[src/rtl/bka_pkg.sv]
// bka_pkg: shared pair type, black-cell combine and limits for the pipelined Brent-Kung adder
package bka_pkg;
  localparam int BKA_LATENCY = 3;
  localparam int BKA_MAX_WIDTH = 64;
  typedef struct packed {
    logic g;
    logic p;
  } pg_t;
  function automatic pg_t bka_combine(input pg_t hi, input pg_t lo);
    return '{g: hi.g | (hi.p & lo.g), p: hi.p & lo.p};
  endfunction
endpackage

[src/rtl/bka_pg_cell.sv]
// bka_pg_cell: combinational Brent-Kung black cell merging a high and a low (G,P) span
module bka_pg_cell
  import bka_pkg::*;
(
  input  pg_t i_hi,
  input  pg_t i_lo,
  output pg_t o_pg
);
  assign o_pg = bka_combine(i_hi, i_lo);
endmodule

[src/rtl/bka_pipe_adder.sv]
// bka_pipe_adder: 3-stage pipelined Brent-Kung add/sub with carry, overflow and valid/ready.
// Define BKA_SAT_EN to add the sat input that clamps overflowing results to the signed limit.
module bka_pipe_adder
  import bka_pkg::*;
#(
  parameter int WIDTH = 16,
  localparam int LOG2W = $clog2(WIDTH)
) (
  input  logic             clk,
  input  logic             rst,
  input  logic             in_valid,
  output logic             in_ready,
  input  logic [WIDTH-1:0] a,
  input  logic [WIDTH-1:0] b,
  input  logic             cin,
  input  logic             sub,
`ifdef BKA_SAT_EN
  input  logic             sat,
`endif
  output logic             out_valid,
  input  logic             out_ready,
  output logic [WIDTH-1:0] s,
  output logic             cout,
  output logic             ovf
);
  if (WIDTH < 4 || WIDTH > BKA_MAX_WIDTH || (WIDTH & (WIDTH - 1)) != 0) begin : g_bad_width
    $error("bka_pipe_adder: WIDTH must be a power of two in 4..64");
  end
  logic             w_adv, w_ovf, w_unused;
  logic             r1_v, r2_v, r_ov, r1_cin, r2_cin, r_cout, r_ovf;
  logic [WIDTH-1:0] w_bb, w_c, w_sum, w_s;
  logic [WIDTH-1:0] r1_p, r1_g, r2_g, r2_p, r2_po, r_s;
  assign w_adv = !r_ov || out_ready;
  assign in_ready = w_adv && !rst;
  assign w_bb = sub ? ~b : b;
  genvar k, i;
  // Up-sweep: level k merges spans ending at indices 2^k-1 apart; cin enters as g_-1 at bit 0
  for (k = 0; k <= LOG2W; k++) begin : g_up
    logic [WIDTH-1:0] w_g, w_p;
    if (k == 0) begin : g_l0
      assign w_g = {r1_g[WIDTH-1:1], r1_g[0] | (r1_p[0] & r1_cin)};
      assign w_p = r1_p;
    end else begin : g_ln
      for (i = 0; i < WIDTH; i++) begin : g_b
        if ((i + 1) % (1 << k) == 0) begin : g_cell
          pg_t w_hi, w_lo, w_o;
          assign w_hi = {g_up[k-1].w_g[i], g_up[k-1].w_p[i]};
          assign w_lo = {g_up[k-1].w_g[i-(1<<(k-1))], g_up[k-1].w_p[i-(1<<(k-1))]};
          bka_pg_cell u_cell (.i_hi(w_hi), .i_lo(w_lo), .o_pg(w_o));
          assign w_g[i] = w_o.g;
          assign w_p[i] = w_o.p;
        end else begin : g_pass
          assign w_g[i] = g_up[k-1].w_g[i];
          assign w_p[i] = g_up[k-1].w_p[i];
        end
      end
    end
  end
  // Down-sweep: each level fills the midpoints between already-complete prefixes
  for (k = 0; k < LOG2W; k++) begin : g_dn
    logic [WIDTH-1:0] w_g, w_p;
    if (k == 0) begin : g_l0
      assign w_g = r2_g;
      assign w_p = r2_p;
    end else begin : g_ln
      localparam int STEP = 1 << (LOG2W - k);
      localparam int HALF = STEP / 2;
      for (i = 0; i < WIDTH; i++) begin : g_b
        if (i >= STEP && (i + 1) % STEP == HALF) begin : g_cell
          pg_t w_hi, w_lo, w_o;
          assign w_hi = {g_dn[k-1].w_g[i], g_dn[k-1].w_p[i]};
          assign w_lo = {g_dn[k-1].w_g[i-HALF], g_dn[k-1].w_p[i-HALF]};
          bka_pg_cell u_cell (.i_hi(w_hi), .i_lo(w_lo), .o_pg(w_o));
          assign w_g[i] = w_o.g;
          assign w_p[i] = w_o.p;
        end else begin : g_pass
          assign w_g[i] = g_dn[k-1].w_g[i];
          assign w_p[i] = g_dn[k-1].w_p[i];
        end
      end
    end
  end
  assign w_c = g_dn[LOG2W-1].w_g;
  assign w_unused = ^g_dn[LOG2W-1].w_p;
  assign w_sum = r2_po ^ {w_c[WIDTH-2:0], r2_cin};
  assign w_ovf = w_c[WIDTH-1] ^ w_c[WIDTH-2];
`ifdef BKA_SAT_EN
  logic r1_sat, r2_sat, r1_am, r2_am;
  always_ff @(posedge clk)
    if (w_adv) begin
      r1_sat <= sat;
      r1_am  <= a[WIDTH-1];
      r2_sat <= r1_sat;
      r2_am  <= r1_am;
    end
  assign w_s = (r2_sat && w_ovf) ? {r2_am, {(WIDTH-1){!r2_am}}} : w_sum;
`else
  assign w_s = w_sum;
`endif
  always_ff @(posedge clk)
    if (w_adv) begin
      r1_p   <= a ^ w_bb;
      r1_g   <= a & w_bb;
      r1_cin <= cin;
      r2_g   <= g_up[LOG2W].w_g;
      r2_p   <= g_up[LOG2W].w_p;
      r2_po  <= r1_p;
      r2_cin <= r1_cin;
    end
  always_ff @(posedge clk)
    if (rst) begin
      r1_v   <= 1'b0;
      r2_v   <= 1'b0;
      r_ov   <= 1'b0;
      r_s    <= '0;
      r_cout <= 1'b0;
      r_ovf  <= 1'b0;
    end else if (w_adv) begin
      r1_v   <= in_valid;
      r2_v   <= r1_v;
      r_ov   <= r2_v;
      r_s    <= w_s;
      r_cout <= w_c[WIDTH-1];
      r_ovf  <= w_ovf;
    end
  assign out_valid = r_ov;
  assign s = r_s;
  assign cout = r_cout;
  assign ovf = r_ovf;
endmodule

[config.mk]
export PLATFORM = ihp-sg13g2
export DESIGN_NAME = bka_pipe_adder
export DESIGN_NICKNAME = d
export VERILOG_FILES = /design/src/rtl/bka_pkg.sv /design/src/rtl/bka_pg_cell.sv /design/src/rtl/bka_pipe_adder.sv
export SDC_FILE = /design/constraint.sdc
export NUM_CORES = 1
export LEC_CHECK = 0
export BUFFER_PORTS_ARGS = -buffer_cell sg13g2_buf_2
export CORE_AREA = 24 24 202 205
export CTS_CLUSTER_DIAMETER = 40
export DETAILED_ROUTE_END_ITERATION = 8
export DIE_AREA = 0 0 226 229
export GPL_TIMING_DRIVEN = 0
export PLACE_DENSITY = 0.48
export SETUP_SLACK_MARGIN = 0.15
export SLEW_MARGIN = 10
export SYNTH_ARGS = -nofsm -noshare
export SYNTH_HDL_FRONTEND = slang
export SYNTH_SLANG_ARGS = --single-unit
[constraint.sdc]
create_clock -name clk -period 1 [get_ports clk]
set_clock_uncertainty 0.1 [all_clocks]
set_input_delay 0.1 -clock clk [delete_from_list [all_inputs] [get_ports clk]]
set_output_delay 0.1 -clock clk [all_outputs]
set_load 0.01 [all_outputs]
==> results of run 1 <==
-- critical path: cells and delay by family, from the launching register on --
| kind | cells | cell delay, ps |
|---|---|---|
| buf+inv | 5 | 380 |
| flops | 1 | 180 |
| simple gates | 2 | 150 |
-- layout by cell type, fill, tap and decap left out, types with 2 or more instances in the layout --
cell type / count
sg13g2_nor3_2: 3
sg13g2_dfrbpq_2: 3
sg13g2_nor2b_2: 2
sg13g2_nand4_1: 3
sg13g2_a21oi_1: 37
sg13g2_nand3_1: 21
sg13g2_mux2_1: 22
sg13g2_a21o_2: 2
sg13g2_inv_1: 28
sg13g2_nand2_2: 18
sg13g2_xnor2_1: 22
sg13g2_nand2_1: 22
sg13g2_a21o_1: 5
sg13g2_nor3_1: 5
sg13g2_a21oi_2: 9
sg13g2_nor2b_1: 3
sg13g2_tiehi: 91
sg13g2_nor2_1: 5
sg13g2_xor2_1: 24
sg13g2_buf_8: 19
sg13g2_buf_2: 61
sg13g2_and3_1: 2
sg13g2_nor2_2: 24
sg13g2_dlygate4sd3_1: 37
sg13g2_buf_16: 51
sg13g2_o21ai_1: 34
sg13g2_a22oi_1: 4
sg13g2_buf_1: 23
sg13g2_dfrbpq_1: 88
-- per-stage QoR --
stage          total power, W  setup TNS (ps)  setup slack, ps  hold slack [ps]  instance area, um^2
2_1_floorplan         0.00650               0              119             98.8                 8490
3_3_place_gp          0.00692           -64.5            -50.4              173                 8990
3_5_place_dp          0.00695          -18940             -421              179                 9130
4_1_cts                0.0108           -9190             -231            -39.4                12200
5_1_grt                0.0112          -17690             -300            -43.8                12500
6_report               0.0108          -10710             -210            -26.3                12500
-- power groups by stage --
stage               registers (W)  clock network (W)  logic, W
global route              0.00592            0.00373   0.00154
floorplan                 0.00582                  0  0.000681
finish                    0.00586            0.00354   0.00138
detailed placement        0.00589                  0   0.00106
CTS                       0.00586            0.00361   0.00136
global placement          0.00588                  0   0.00104
-- worst paths after layout --
path | startpoint | end | slack (ps) | cells past startpoint
worst max-delay path | out_valid | in_ready | -210 | 7
worst min-delay path | sub | r1_g[9] | -30 | 4
worst max register to register | out_valid | ovf | -180 | 9
worst min register to register | g_dn[0].w_g[12] | g_dn[0].w_g[12] | 180 | 2
-- final cells by class --
type | instances | area [um^2] | area share
flip-flops and latches | 91 | 4460 | 0.357
tie cells | 91 | 660 | 0.0529
multi-input cells | 274 | 3130 | 0.250
clock inverters | 5 | 27.2 | 0.00218
repair buffers | 151 | 2510 | 0.201
inverters | 23 | 125 | 0.0100
clock buffers | 17 | 749 | 0.0600
plain buffers | 23 | 822 | 0.0658
-- cell usage after synthesis --
cell | count | area [um^2]
sg13g2_a21o_1 | 5 | 63.5
sg13g2_a21o_2 | 2 | 29.0
sg13g2_a21oi_1 | 44 | 399
sg13g2_a21oi_2 | 2 | 29.0
sg13g2_a22oi_1 | 4 | 43.4
sg13g2_and3_1 | 2 | 25.4
sg13g2_and4_1 | 1 | 14.5
sg13g2_buf_1 | 3 | 21.8
sg13g2_buf_2 | 7 | 63.5
sg13g2_buf_4 | 7 | 102
sg13g2_buf_8 | 6 | 142
sg13g2_dfrbpq_1 | 91 | 4460
sg13g2_inv_1 | 23 | 125
sg13g2_mux2_1 | 22 | 399
sg13g2_mux2_2 | 1 | 20.0
sg13g2_nand2_1 | 40 | 290
sg13g2_nand2b_1 | 1 | 9.07
sg13g2_nand3_1 | 21 | 191
sg13g2_nand3b_1 | 1 | 12.7
sg13g2_nand4_1 | 3 | 32.7
sg13g2_nor2_1 | 29 | 210
sg13g2_nor2b_1 | 3 | 27.2
sg13g2_nor2b_2 | 2 | 25.4
sg13g2_nor3_1 | 8 | 72.6
sg13g2_nor4_1 | 1 | 10.9
sg13g2_o21ai_1 | 34 | 308
sg13g2_or2_2 | 1 | 10.9
sg13g2_or3_1 | 1 | 12.7
sg13g2_tiehi | 1 | 7.26
sg13g2_xnor2_1 | 22 | 319
sg13g2_xor2_1 | 24 | 348
-- sequential cells by signal (all words and copies together), names as in the netlist --
signal / cells
g_up.w_p: 16
ovf: 1
cout: 1
g_dn.w_g: 16
r1_v: 1
g_dn.w_p: 11
r2_po: 9
r1_cin: 1
r2_cin: 1
s: 16
out_valid: 1
r1_g: 16
r2_v: 1
-- routing by layer --
metal	vias up	global-route usage
Metal1	1890	-
Metal2	1531	0.115
Metal3	43	0.0765
Metal4	0	0.000515
Metal5	-	0
-- logic make-up after synthesis --
logic type / Yosys count
simple gates: 114
compound gates: 91
buf+inv: 46
xor+xnor: 46
mux: 23
flops: 91
other cells: 1
-- what timing repair did --
item / CTS / global route
pin swaps: 24 / 4
resized for setup: 162 / 25
hold endpoints to repair: 40 / 4
cloned: 0 / 0
setup endpoints to repair: 88 / 95
setup buffers: 35 / 4
==> tab_implementation.tex, run 1 <==
\begin{tabular}{lr}
\hline
Metric & Value \\
\hline
\multicolumn{2}{l}{\textbf{Yosys}} \\
\quad Per-instance average area after synthesis & approximately 19 um\^{}2 \\
\quad Post-synthesis xor/xnor area fraction & 0.0853 \\
\quad Synthesized-area fraction occupied by ao, oa, aoi and oai cells & 0.112 \\
\quad Post-synthesis mux area share & 0.0536 \\
\quad Number of warnings printed during yosys synthesis & 1 \\
\quad Synthesized instance count & about 400 \\
\quad Sequential share of the synthesized area & 0.570 \\
\quad Register bit count reported by yosys & 91 \\
\quad Number of distinct library cell variants in the gate-level netlist after synthesis & 31 \\
\quad Dominant combinational cell family by area after synthesis & simple AND/OR/NAND/NOR gates \\
\quad Simple-gate share of the synthesized area & 0.121 \\
\quad Cell area after technology mapping & between 7000 and 8000 um\^{}2 \\
\multicolumn{2}{l}{\textbf{Hold path}} \\
\quad Hold WC Path Type & in2reg \\
\multicolumn{2}{l}{\textbf{Clock tree}} \\
\quad Quantity of hold-fixing buffers added after cts & 37 \\
\quad H-Tree Level Count & 4 \\
\quad Clock transition time at the flip-flop clock pins of the worst setup and hold paths & around 30 ps \\
\quad Root buffer selected by CTS & sg13g2\_buf\_8 \\
\quad Number of buffers added by the clock tree synthesis step & 17 \\
\quad Later-pin clock latency in the skew report & around 300 ps \\
\quad Maximum clock insertion buffer count & 2 \\
\quad Number of sinks on the clock net & 91 \\
\quad Clock tree from TritonCTS & done \\
\multicolumn{2}{l}{\textbf{Die}} \\
\quad Placeable Area & 31600 um\^{}2 \\
\quad Die Width & 226 um \\
\quad Tap cell instance count & 0 \\
\quad Initial core utilization & 0.248 \\
\quad Die footprint & roughly 52000 um\^{}2 \\
\quad DIE HEIGHT & 229 um \\
\quad Number of I/O pins & a little under 60 \\
\quad Number of placement rows & 47 \\
\multicolumn{2}{l}{\textbf{Power}} \\
\quad LEAKAGE & $\sim$1300 nW \\
\quad Portion of total power attributed to the clock network & 0.328 \\
\quad Relative contribution of sequential cells to total power & 0.544 \\
\quad Power Dens Cells & between 800 and 900 nW/um\^{}2 \\
\quad IR drop worst, VDD & between 10 and 15 mV \\
\quad Net load switching power & between 0.002 and 0.0025 W \\
\quad Internal power & just under 0.009 W \\
\quad Gate power share & 0.128 \\
\quad Switching part of the total power & 0.187 \\
\multicolumn{2}{l}{\textbf{Drt}} \\
\quad Number of DRC markers in iteration 0 & approximately 110 \\
\quad Metal2 routed wirelength after detailed routing & about 9400 um \\
\quad Vias/cell & approximately 5 \\
\quad Vias post-DR & 3464 \\
\quad Total wire length after detailed routing & roughly 18000 um \\
\quad DRC violation count after routing & 0 \\
\quad First-pass detailed-route iteration total & 4 \\
\quad Metal4 WL & around 340 um \\
\quad Antenna Violating Nets Remaining & 0 \\
\quad Total Metal3 wirelength after detailed routing & 8030 um \\
\quad Highest metal layer used by the detailed router & Metal4 \\
\quad DR WL/cell & approximately 26 um \\
\multicolumn{2}{l}{\textbf{STA}} \\
\quad Setup repair after global routing missed its margin & yes \\
\quad Min cycle time layout & approximately 1200 ps \\
\quad Pins over their slew limit & 0 \\
\quad Final worst setup slack & -210 ps \\
\quad Number of max-fanout violations in the final report & 1 \\
\quad Post-route fraction of the period consumed by the critical path & 1.21 \\
\quad Slew @ Worst Pin & approximately 300 ps \\
\quad Relative slew margins & 0.880 \\
\quad Worst hold slack & -26.3 ps \\
\quad Highest achievable clock rate & roughly 830 MHz \\
\quad Final hold vios & 4 \\
\quad Setup violations, final & 93 \\
\multicolumn{2}{l}{\textbf{Setup path}} \\
\quad Slowest stage cell on the critical path & sg13g2\_dfrbpq\_1 \\
\quad Longest individual stage delay on the worst path & 180 ps \\
\quad CP Launch Type & flip-flop \\
\quad Cells along the critical path & nor2b\_2 -> buf\_8 -> buf\_16 -> buf\_16 -> buf\_16 -> nor2\_2 -> buf\_2 \\
\quad Critical Setup Path Class & reg2out \\
\quad Required time reported for the critical path endpoint & about 800 ps \\
\quad Critical Path AT & a little over 1000 ps \\
\quad Crit Path Max Fanout & 2 \\
\quad Most repeated library cell on the critical path & sg13g2\_buf\_16 \\
\quad Sort of element at the end of the critical path & primary output \\
\multicolumn{2}{l}{\textbf{Global route}} \\
\quad Via count of the first global-routing pass & 3814 \\
\quad All-layer global routing usage & 0.0469 \\
\quad Pin count of the biggest net entering global routing & 17 \\
\quad Total congestion overflow after global routing & 0 \\
\quad First-pass GRT wire length & 26700 um \\
\quad Initial antenna violation count & 0 \\
\multicolumn{2}{l}{\textbf{Final layout}} \\
\quad N\_diodes & 0 \\
\quad Area growth from synthesis to final layout & 59.6\% \\
\quad Core Util, Final & 0.396 \\
\quad Post-layout nets & 710 \\
\quad Count of non-filler cells in the finished layout & around 680 \\
\quad Ratio of cells with drive above 1 in the final layout & 0.289 \\
\quad Fill count & approximately 1900 \\
\multicolumn{2}{l}{\textbf{Place}} \\
\quad Cells after DPL & roughly 580 \\
\quad Final weighted congestion of routability-driven global placement & 0.507 \\
\quad Port Buffers & between 50 and 60 \\
\quad HPWL after detailed placement & roughly 13000 um \\
\multicolumn{2}{l}{\textbf{Status}} \\
\quad Outcome & complete, but fails checks \\
\quad Failing checks & hold timing, fanout limit, setup timing \\
\multicolumn{2}{l}{\textbf{Flow run}} \\
\quad Number of max-cap violations & 0 \\
\hline
\end{tabular}
Note: power is estimated with default switching activity, not from simulation.
==> run 2, diff against run 1 <==
Settings changed: CORE_AREA 24 24 202 205 to 24 24 145 148, DIE_AREA 0 0 226 229 to 0 0 169 172, PLACE_DENSITY 0.48 to 0.84.
==> tab_implementation.tex, run 2 (synthesis gave the netlist of run 1 again) <==
\begin{tabular}{lr}
\hline
Metric & Value \\
\hline
\multicolumn{2}{l}{\textbf{Clock tree}} \\
\quad Number of sinks on the clock net & 91 (unchanged) \\
\quad Root buffer selected by CTS & sg13g2\_buf\_4 \\
\quad Clock tree from TritonCTS & done \\
\quad Clock transition time at the flip-flop clock pins of the worst setup and hold paths & 40 ps (about the same) \\
\quad Later-pin clock latency in the skew report & 350 ps (+50 ps) \\
\quad Number of buffers added by the clock tree synthesis step & 17 (unchanged) \\
\quad H-Tree Level Count & 4 (unchanged) \\
\quad Maximum clock insertion buffer count & 2 (unchanged) \\
\multicolumn{2}{l}{\textbf{Setup path}} \\
\quad Kind of cell adding the most delay to the critical path & buffers and inverters \\
\quad Cells along the critical path & buf\_1 -> buf\_2 -> nand2b\_1 -> buf\_8 -> buf\_16 -> buf\_16 -> buf\_16 -> buf\_16 -> buf\_4 -> o21ai\_1 \\
\quad Critical Setup Path Class & reg2reg \\
\quad Most repeated library cell on the critical path & sg13g2\_buf\_16 \\
\quad Worst path bufs/invs & 8 (+3) \\
\quad CP Launch Type & flip-flop \\
\quad Longest individual stage delay on the worst path & 180 ps (about the same) \\
\quad Slowest stage cell on the critical path & sg13g2\_dfrbpq\_2 \\
\quad Crit Path Max Fanout & 5 (+3) \\
\quad Critical Path AT & 1410 ps (+400 ps) \\
\quad Required time reported for the critical path endpoint & 1090 ps (+290 ps) \\
\quad Sort of element at the end of the critical path & flip-flop \\
\multicolumn{2}{l}{\textbf{Die}} \\
\quad Placeable Area & 14600 um\^{}2 (-54\%) \\
\quad Tap cell instance count & 0 (unchanged) \\
\quad Die Width & 169 um (-25\%) \\
\quad Die footprint & 29100 um\^{}2 (-44\%) \\
\quad Number of placement rows & 32 (-32\%) \\
\quad Initial core utilization & 0.535 (+0.287) \\
\quad DIE HEIGHT & 172 um (-25\%) \\
\quad Number of I/O pins & 58 (unchanged) \\
\multicolumn{2}{l}{\textbf{STA}} \\
\quad Relative slew margins & 0.883 (+0.00270) \\
\quad Slew @ Worst Pin & 293 ps (-6.76 ps) \\
\quad Worst hold slack & 110 ps (+137 ps) \\
\quad Final hold vios & 0 (-4) \\
\quad Total negative setup slack & -18360 ps (-7650 ps) \\
\quad Highest achievable clock rate & 756 MHz (-8.5\%) \\
\quad Setup repair after global routing missed its margin & yes \\
\quad Setup violations, final & 93 (unchanged) \\
\quad Final worst setup slack & -322 ps (-112 ps) \\
\quad Min cycle time layout & 1320 ps (+112 ps) \\
\quad Post-route fraction of the period consumed by the critical path & 1.32 (+0.112) \\
\quad Number of max-fanout violations in the final report & 1 (unchanged) \\
\quad Pins over their slew limit & 0 (unchanged) \\
\multicolumn{2}{l}{\textbf{Global route}} \\
\quad Via count of the first global-routing pass & 4240 (+11\%) \\
\quad All-layer global routing usage & 0.109 (+0.0619) \\
\quad Pin count of the biggest net entering global routing & 17 (unchanged) \\
\quad Initial antenna violation count & 0 (unchanged) \\
\quad Total congestion overflow after global routing & 0 (unchanged) \\
\quad First-pass GRT wire length & 34000 um (+27\%) \\
\multicolumn{2}{l}{\textbf{Final layout}} \\
\quad Count of non-filler cells in the finished layout & 709 (+5.0\%) \\
\quad Area of combinational cells with multiple inputs & 3160 um\^{}2 (+1.1\%) \\
\quad Commonest cells after routing, fill and taps aside & 91 x sg13g2\_tiehi, 66 x sg13g2\_dfrbpq\_1, 52 x sg13g2\_buf\_8 \\
\quad Fill count & 363 (-81\%) \\
\quad Ratio of cells with drive above 1 in the final layout & 0.319 (+0.0299) \\
\quad Area used by sequential logic in the layout & 4500 um\^{}2 (+0.89\%) \\
\quad Most common cell after layout, fill and taps aside & sg13g2\_tiehi \\
\quad Area growth from synthesis to final layout & 63.7\% \\
\quad Post-layout nets & 734 (+3.4\%) \\
\quad N\_diodes & 0 (unchanged) \\
\multicolumn{2}{l}{\textbf{Drt}} \\
\quad Total wire length after detailed routing & 25400 um (+43\%) \\
\quad Vias/cell & 6.40 (+25\%) \\
\quad DRC violation count after routing & 0 (unchanged) \\
\quad Vias post-DR & 4538 (+31\%) \\
\quad First-pass detailed-route iteration total & 5 (+1) \\
\quad Number of DRC markers in iteration 0 & 417 (+270\%) \\
\quad Total Metal3 wirelength after detailed routing & 9260 um (+15\%) \\
\quad Antenna Violating Nets Remaining & 0 (unchanged) \\
\quad Metal4 WL & 3230 um (+850\%) \\
\quad DR WL/cell & 35.8 um (+36\%) \\
\quad Metal2 routed wirelength after detailed routing & 12800 um (+36\%) \\
\multicolumn{2}{l}{\textbf{Power}} \\
\quad LEAKAGE & 280 nW (-79\%) \\
\quad Total design power & 0.0102 W (-5.5\%) \\
\quad IR drop worst, VDD & 11.2 mV (-21\%) \\
\quad Power Dens Cells & 795 nW/um\^{}2 (-7.8\%) \\
\multicolumn{2}{l}{\textbf{Hold path}} \\
\quad Hold WC Path Type & in2reg \\
\multicolumn{2}{l}{\textbf{Status}} \\
\quad Failing checks & fanout limit, setup timing \\
\quad Outcome & complete, but fails checks \\
\multicolumn{2}{l}{\textbf{Place}} \\
\quad Port Buffers & 55 (unchanged) \\
\quad HPWL after detailed placement & 11600 um (-8.9\%) \\
\quad Final weighted congestion of routability-driven global placement & 0.506 (-0.26\%) \\
\quad Minimum setup slack after placement & -395 ps (+26.8 ps) \\
\quad Cells after DPL & 577 (unchanged) \\
\multicolumn{2}{l}{\textbf{Flow run}} \\
\quad Number of max-cap violations & 0 (unchanged) \\
\hline
\end{tabular}
-- run 2: cell types whose count changed in the layout (fill, tap and decap cells not counted), sizes merged --
cell	delta
buf	+30
dlygate4sd3	+4
-- run 2: area by class of cell --
cell class | count | share of cell area
Multi-Input combinational cell | 274 | 0.247
Tie cell | 91 | 0.0516
Sequential cell | 91 | 0.352
Buffer | 23 | 0.0596
Timing Repair Buffer | 175 | 0.242
Clock inverter | 5 | 0.00212
Clock buffer | 27 | 0.0363
Inverter | 23 | 0.00977
-- run 2: repair_timing --
item,4_1_cts,5_1_grt
endpoints found under the setup margin,87,111
setup buffers,31,28
hold buffers,41,0
endpoints found under the hold margin,40,0
pin swaps,28,16
resized for setup,174,61
-- run 2: path summary, 6_finish.rpt --
path | start | endpoint | depth (start not counted) | slack (ps)
setup / recovery | out_valid | g_dn[0].w_p[9] | 10 | -320
hold / removal | rst | s[9] | 4 | 110
setup reg to reg | out_valid | g_dn[0].w_p[9] | 10 | -320
hold reg to reg | s[10] | s[10] | 2 | 210
-- run 2: worst register-to-register path, delay by kind of cell, from the launching register on --
| family | cells | stage delay, ps |
|---|---|---|
| AND/OR/NAND/NOR | 1 | 90 |
| flip-flops | 1 | 180 |
| AO/OA/AOI/OAI | 1 | 160 |
| buffers and inverters | 8 | 640 |
-- run 2: per-stage QoR --
stage          utilization  area [um^2]
2_1_floorplan            -         8490
3_3_place_gp         0.614         8990
3_5_place_dp         0.624         9130
4_1_cts              0.834        12200
5_1_grt              0.875        12800
6_report             0.875        12800
-- run 2: power by group --
part / switching, W / internal [W] / total, W
registers: 0.000364 / 0.00561 / 0.00597
logic: 0.000803 / 0.00101 / 0.00181
clock network: 0.00107 / 0.00134 / 0.00240
-- run 2: routing by layer --
metal,global-route usage,part of all wire
Metal3,0.139,0.36
Metal5,0,0.0039
Metal2,0.306,0.50
Metal4,0.0135,0.13
==> run 3, diff against run 2 <==
Settings changed: BUFFER_PORTS_ARGS -buffer_cell sg13g2_buf_2 to unset, DONT_BUFFER_PORTS set to 1, PLACE_DENSITY 0.84 to 0.8.
==> tab_implementation.tex, run 3 (synthesis gave the netlist of run 1 again) <==
\begin{tabular}{lr}
\hline
Metric & Value \\
\hline
\multicolumn{2}{l}{\textbf{Drt}} \\
\quad DR WL/cell & 34.3 um (-4.3\%) \\
\quad Number of DRC markers in iteration 0 & 391 (-6.2\%) \\
\quad Antenna Violating Nets Remaining & 0 (unchanged) \\
\quad DRC violation count after routing & 0 (unchanged) \\
\quad Vias/cell & 6.36 (-0.57\%) \\
\quad Total wire length after detailed routing & 21300 um (-16\%) \\
\quad Vias post-DR & 3965 (-13\%) \\
\quad First-pass detailed-route iteration total & 4 (-1) \\
\multicolumn{2}{l}{\textbf{Global route}} \\
\quad Pin count of the biggest net entering global routing & 17 (unchanged) \\
\quad First-pass GRT wire length & 29800 um (-12\%) \\
\quad All-layer global routing usage & 0.0945 (-0.0143) \\
\quad Initial antenna violation count & 0 (unchanged) \\
\quad Via count of the first global-routing pass & 3945 (-7.0\%) \\
\quad Total congestion overflow after global routing & 0 (unchanged) \\
\multicolumn{2}{l}{\textbf{Final layout}} \\
\quad Core Util, Final & 0.802 (-0.0732) \\
\quad Most common cell after layout, fill and taps aside & sg13g2\_tiehi \\
\quad Area used by sequential logic in the layout & 4460 um\^{}2 (-0.89\%) \\
\quad N\_diodes & 0 (unchanged) \\
\quad Ratio of cells with drive above 1 in the final layout & 0.209 (-0.110) \\
\quad Fill count & 427 (+18\%) \\
\quad Final instance area & 11700 um\^{}2 (-8.4\%) \\
\quad Area growth from synthesis to final layout & 50.0\% \\
\quad Commonest cells after routing, fill and taps aside & 91 x sg13g2\_tiehi, 88 x sg13g2\_dfrbpq\_1, 41 x sg13g2\_dlygate4sd3\_1 \\
\quad Post-layout nets & 648 (-12\%) \\
\quad Area of combinational cells with multiple inputs & 3090 um\^{}2 (-2.2\%) \\
\multicolumn{2}{l}{\textbf{Place}} \\
\quad HPWL after detailed placement & 10800 um (-6.8\%) \\
\quad Placed cell area & 8630 um\^{}2 (-5.5\%) \\
\quad Final weighted congestion of routability-driven global placement & 0.507 (+0.26\%) \\
\quad Port Buffers & 0 (-100\%) \\
\quad Minimum setup slack after placement & -419 ps (-25.0 ps) \\
\multicolumn{2}{l}{\textbf{Clock tree}} \\
\quad H-Tree Level Count & 4 (unchanged) \\
\quad Root buffer selected by CTS & sg13g2\_buf\_4 \\
\quad Maximum clock insertion buffer count & 2 (unchanged) \\
\quad Later-pin clock latency in the skew report & 350 ps (about the same) \\
\quad Clock transition time at the flip-flop clock pins of the worst setup and hold paths & 40 ps (about the same) \\
\quad Number of buffers added by the clock tree synthesis step & 17 (unchanged) \\
\quad Number of sinks on the clock net & 91 (unchanged) \\
\quad Clock tree from TritonCTS & done \\
\multicolumn{2}{l}{\textbf{STA}} \\
\quad Min cycle time layout & 1280 ps (-39.2 ps) \\
\quad Final hold vios & 0 (unchanged) \\
\quad Pins over their slew limit & 0 (unchanged) \\
\quad Final worst setup slack & -283 ps (+39.2 ps) \\
\quad Setup violations, final & 91 (-2.2\%) \\
\quad Slew @ Worst Pin & 312 ps (+18.9 ps) \\
\quad Post-route fraction of the period consumed by the critical path & 1.28 (-0.0392) \\
\quad Relative slew margins & 0.875 (-0.00752) \\
\quad Highest achievable clock rate & 779 MHz (+3.1\%) \\
\quad Setup repair after global routing missed its margin & yes \\
\quad Number of max-fanout violations in the final report & 1 (unchanged) \\
\multicolumn{2}{l}{\textbf{Die}} \\
\quad Initial core utilization & 0.535 (unchanged) \\
\quad Number of I/O pins & 58 (unchanged) \\
\quad Placeable Area & 14600 um\^{}2 (unchanged) \\
\quad Die footprint & 29100 um\^{}2 (unchanged) \\
\quad Die Width & 169 um (unchanged) \\
\quad Tap cell instance count & 0 (unchanged) \\
\quad Number of placement rows & 32 (unchanged) \\
\quad DIE HEIGHT & 172 um (unchanged) \\
\multicolumn{2}{l}{\textbf{Status}} \\
\quad Outcome & complete, but fails checks \\
\quad Failing checks & fanout limit, setup timing \\
\multicolumn{2}{l}{\textbf{Hold path}} \\
\quad Hold WC Path Type & in2reg \\
\multicolumn{2}{l}{\textbf{Power}} \\
\quad LEAKAGE & 324 nW (+16\%) \\
\quad IR drop worst, VDD & 9.95 mV (-11\%) \\
\quad Power Dens Cells & 821 nW/um\^{}2 (+3.2\%) \\
\multicolumn{2}{l}{\textbf{Setup path}} \\
\quad Sort of element at the end of the critical path & flip-flop \\
\quad Critical Setup Path Class & reg2reg \\
\quad Critical Path AT & 1360 ps (-50 ps) \\
\quad Crit Path Max Fanout & 8 (+3) \\
\quad CP Launch Type & flip-flop \\
\quad Required time reported for the critical path endpoint & 1070 ps (-20 ps) \\
\multicolumn{2}{l}{\textbf{Flow run}} \\
\quad Number of max-cap violations & 0 (unchanged) \\
\hline
\end{tabular}
-- run 3: critical path: stages (launching register included) --
cell	delay, ps
sg13g2_dfrbpq_2	210
sg13g2_nor2b_2	150
sg13g2_buf_8	100
sg13g2_buf_16	70
sg13g2_buf_2	100
sg13g2_buf_16	90
sg13g2_buf_16	70
sg13g2_buf_16	70
sg13g2_nand2_2	60
sg13g2_o21ai_1	100
-- run 3: cell type report --
type / count / share of cell area
clock buffers: 27 / 0.0396
tie cells: 91 / 0.0563
flip-flops and latches: 91 / 0.380
repair buffers: 89 / 0.184
clock inverters: 5 / 0.00232
plain buffers: 23 / 0.0638
inverters: 23 / 0.0107
multi-input cells: 274 / 0.263
-- run 3: timing repair --
| item | in CTS | in global routing |
|---|---|---|
| setup buffers | 23 | 5 |
| endpoints found under the setup margin | 92 | 92 |
| cloned | 0 | 0 |
| pin swaps | 19 | 3 |
| endpoints found under the hold margin | 42 | 0 |
| hold buffers | 41 | 0 |
| resized for setup | 146 | 28 |
-- run 3: per-layer routing --
| layer | wire, um | vias to the layer above | global-route usage |
|---|---|---|---|
| Metal5 | 4 | - | 0 |
| Metal2 | 11100 | 1908 | 0.258 |
| Metal1 | - | 1791 | - |
| Metal4 | 1890 | 4 | 0.0114 |
| Metal3 | 8370 | 262 | 0.127 |
-- run 3: path summary, 6_finish.rpt --
path	start	cells after the start	slack [ps]	end
setup / recovery	out_valid	9	-280	g_dn[0].w_g[4]
hold / removal	out_ready	5	50	s[11]
setup reg to reg	out_valid	9	-280	g_dn[0].w_g[4]
hold reg to reg	g_dn[0].w_g[6]	2	200	g_dn[0].w_g[6]
-- run 3: where the power goes --
group          internal [W]  total, W  switching, W
combinational      0.000666   0.00126      0.000597
sequential          0.00557   0.00597      0.000396
clock               0.00134   0.00241       0.00107
-- run 3: through the flow --
stage / power, W / setup TNS, ps / instances / hold slack [ps]
after floorplan: 0.00650 / 0 / 502 / 98.8
after global placement: 0.00670 / -91.1 / 502 / 103
after global routing: 0.00993 / -15890 / 623 / 33.2
final: 0.00964 / -10590 / 623 / 45.5
after detailed placement: 0.00675 / -20840 / 522 / 107
after CTS: 0.00930 / -6850 / 618 / -2.45
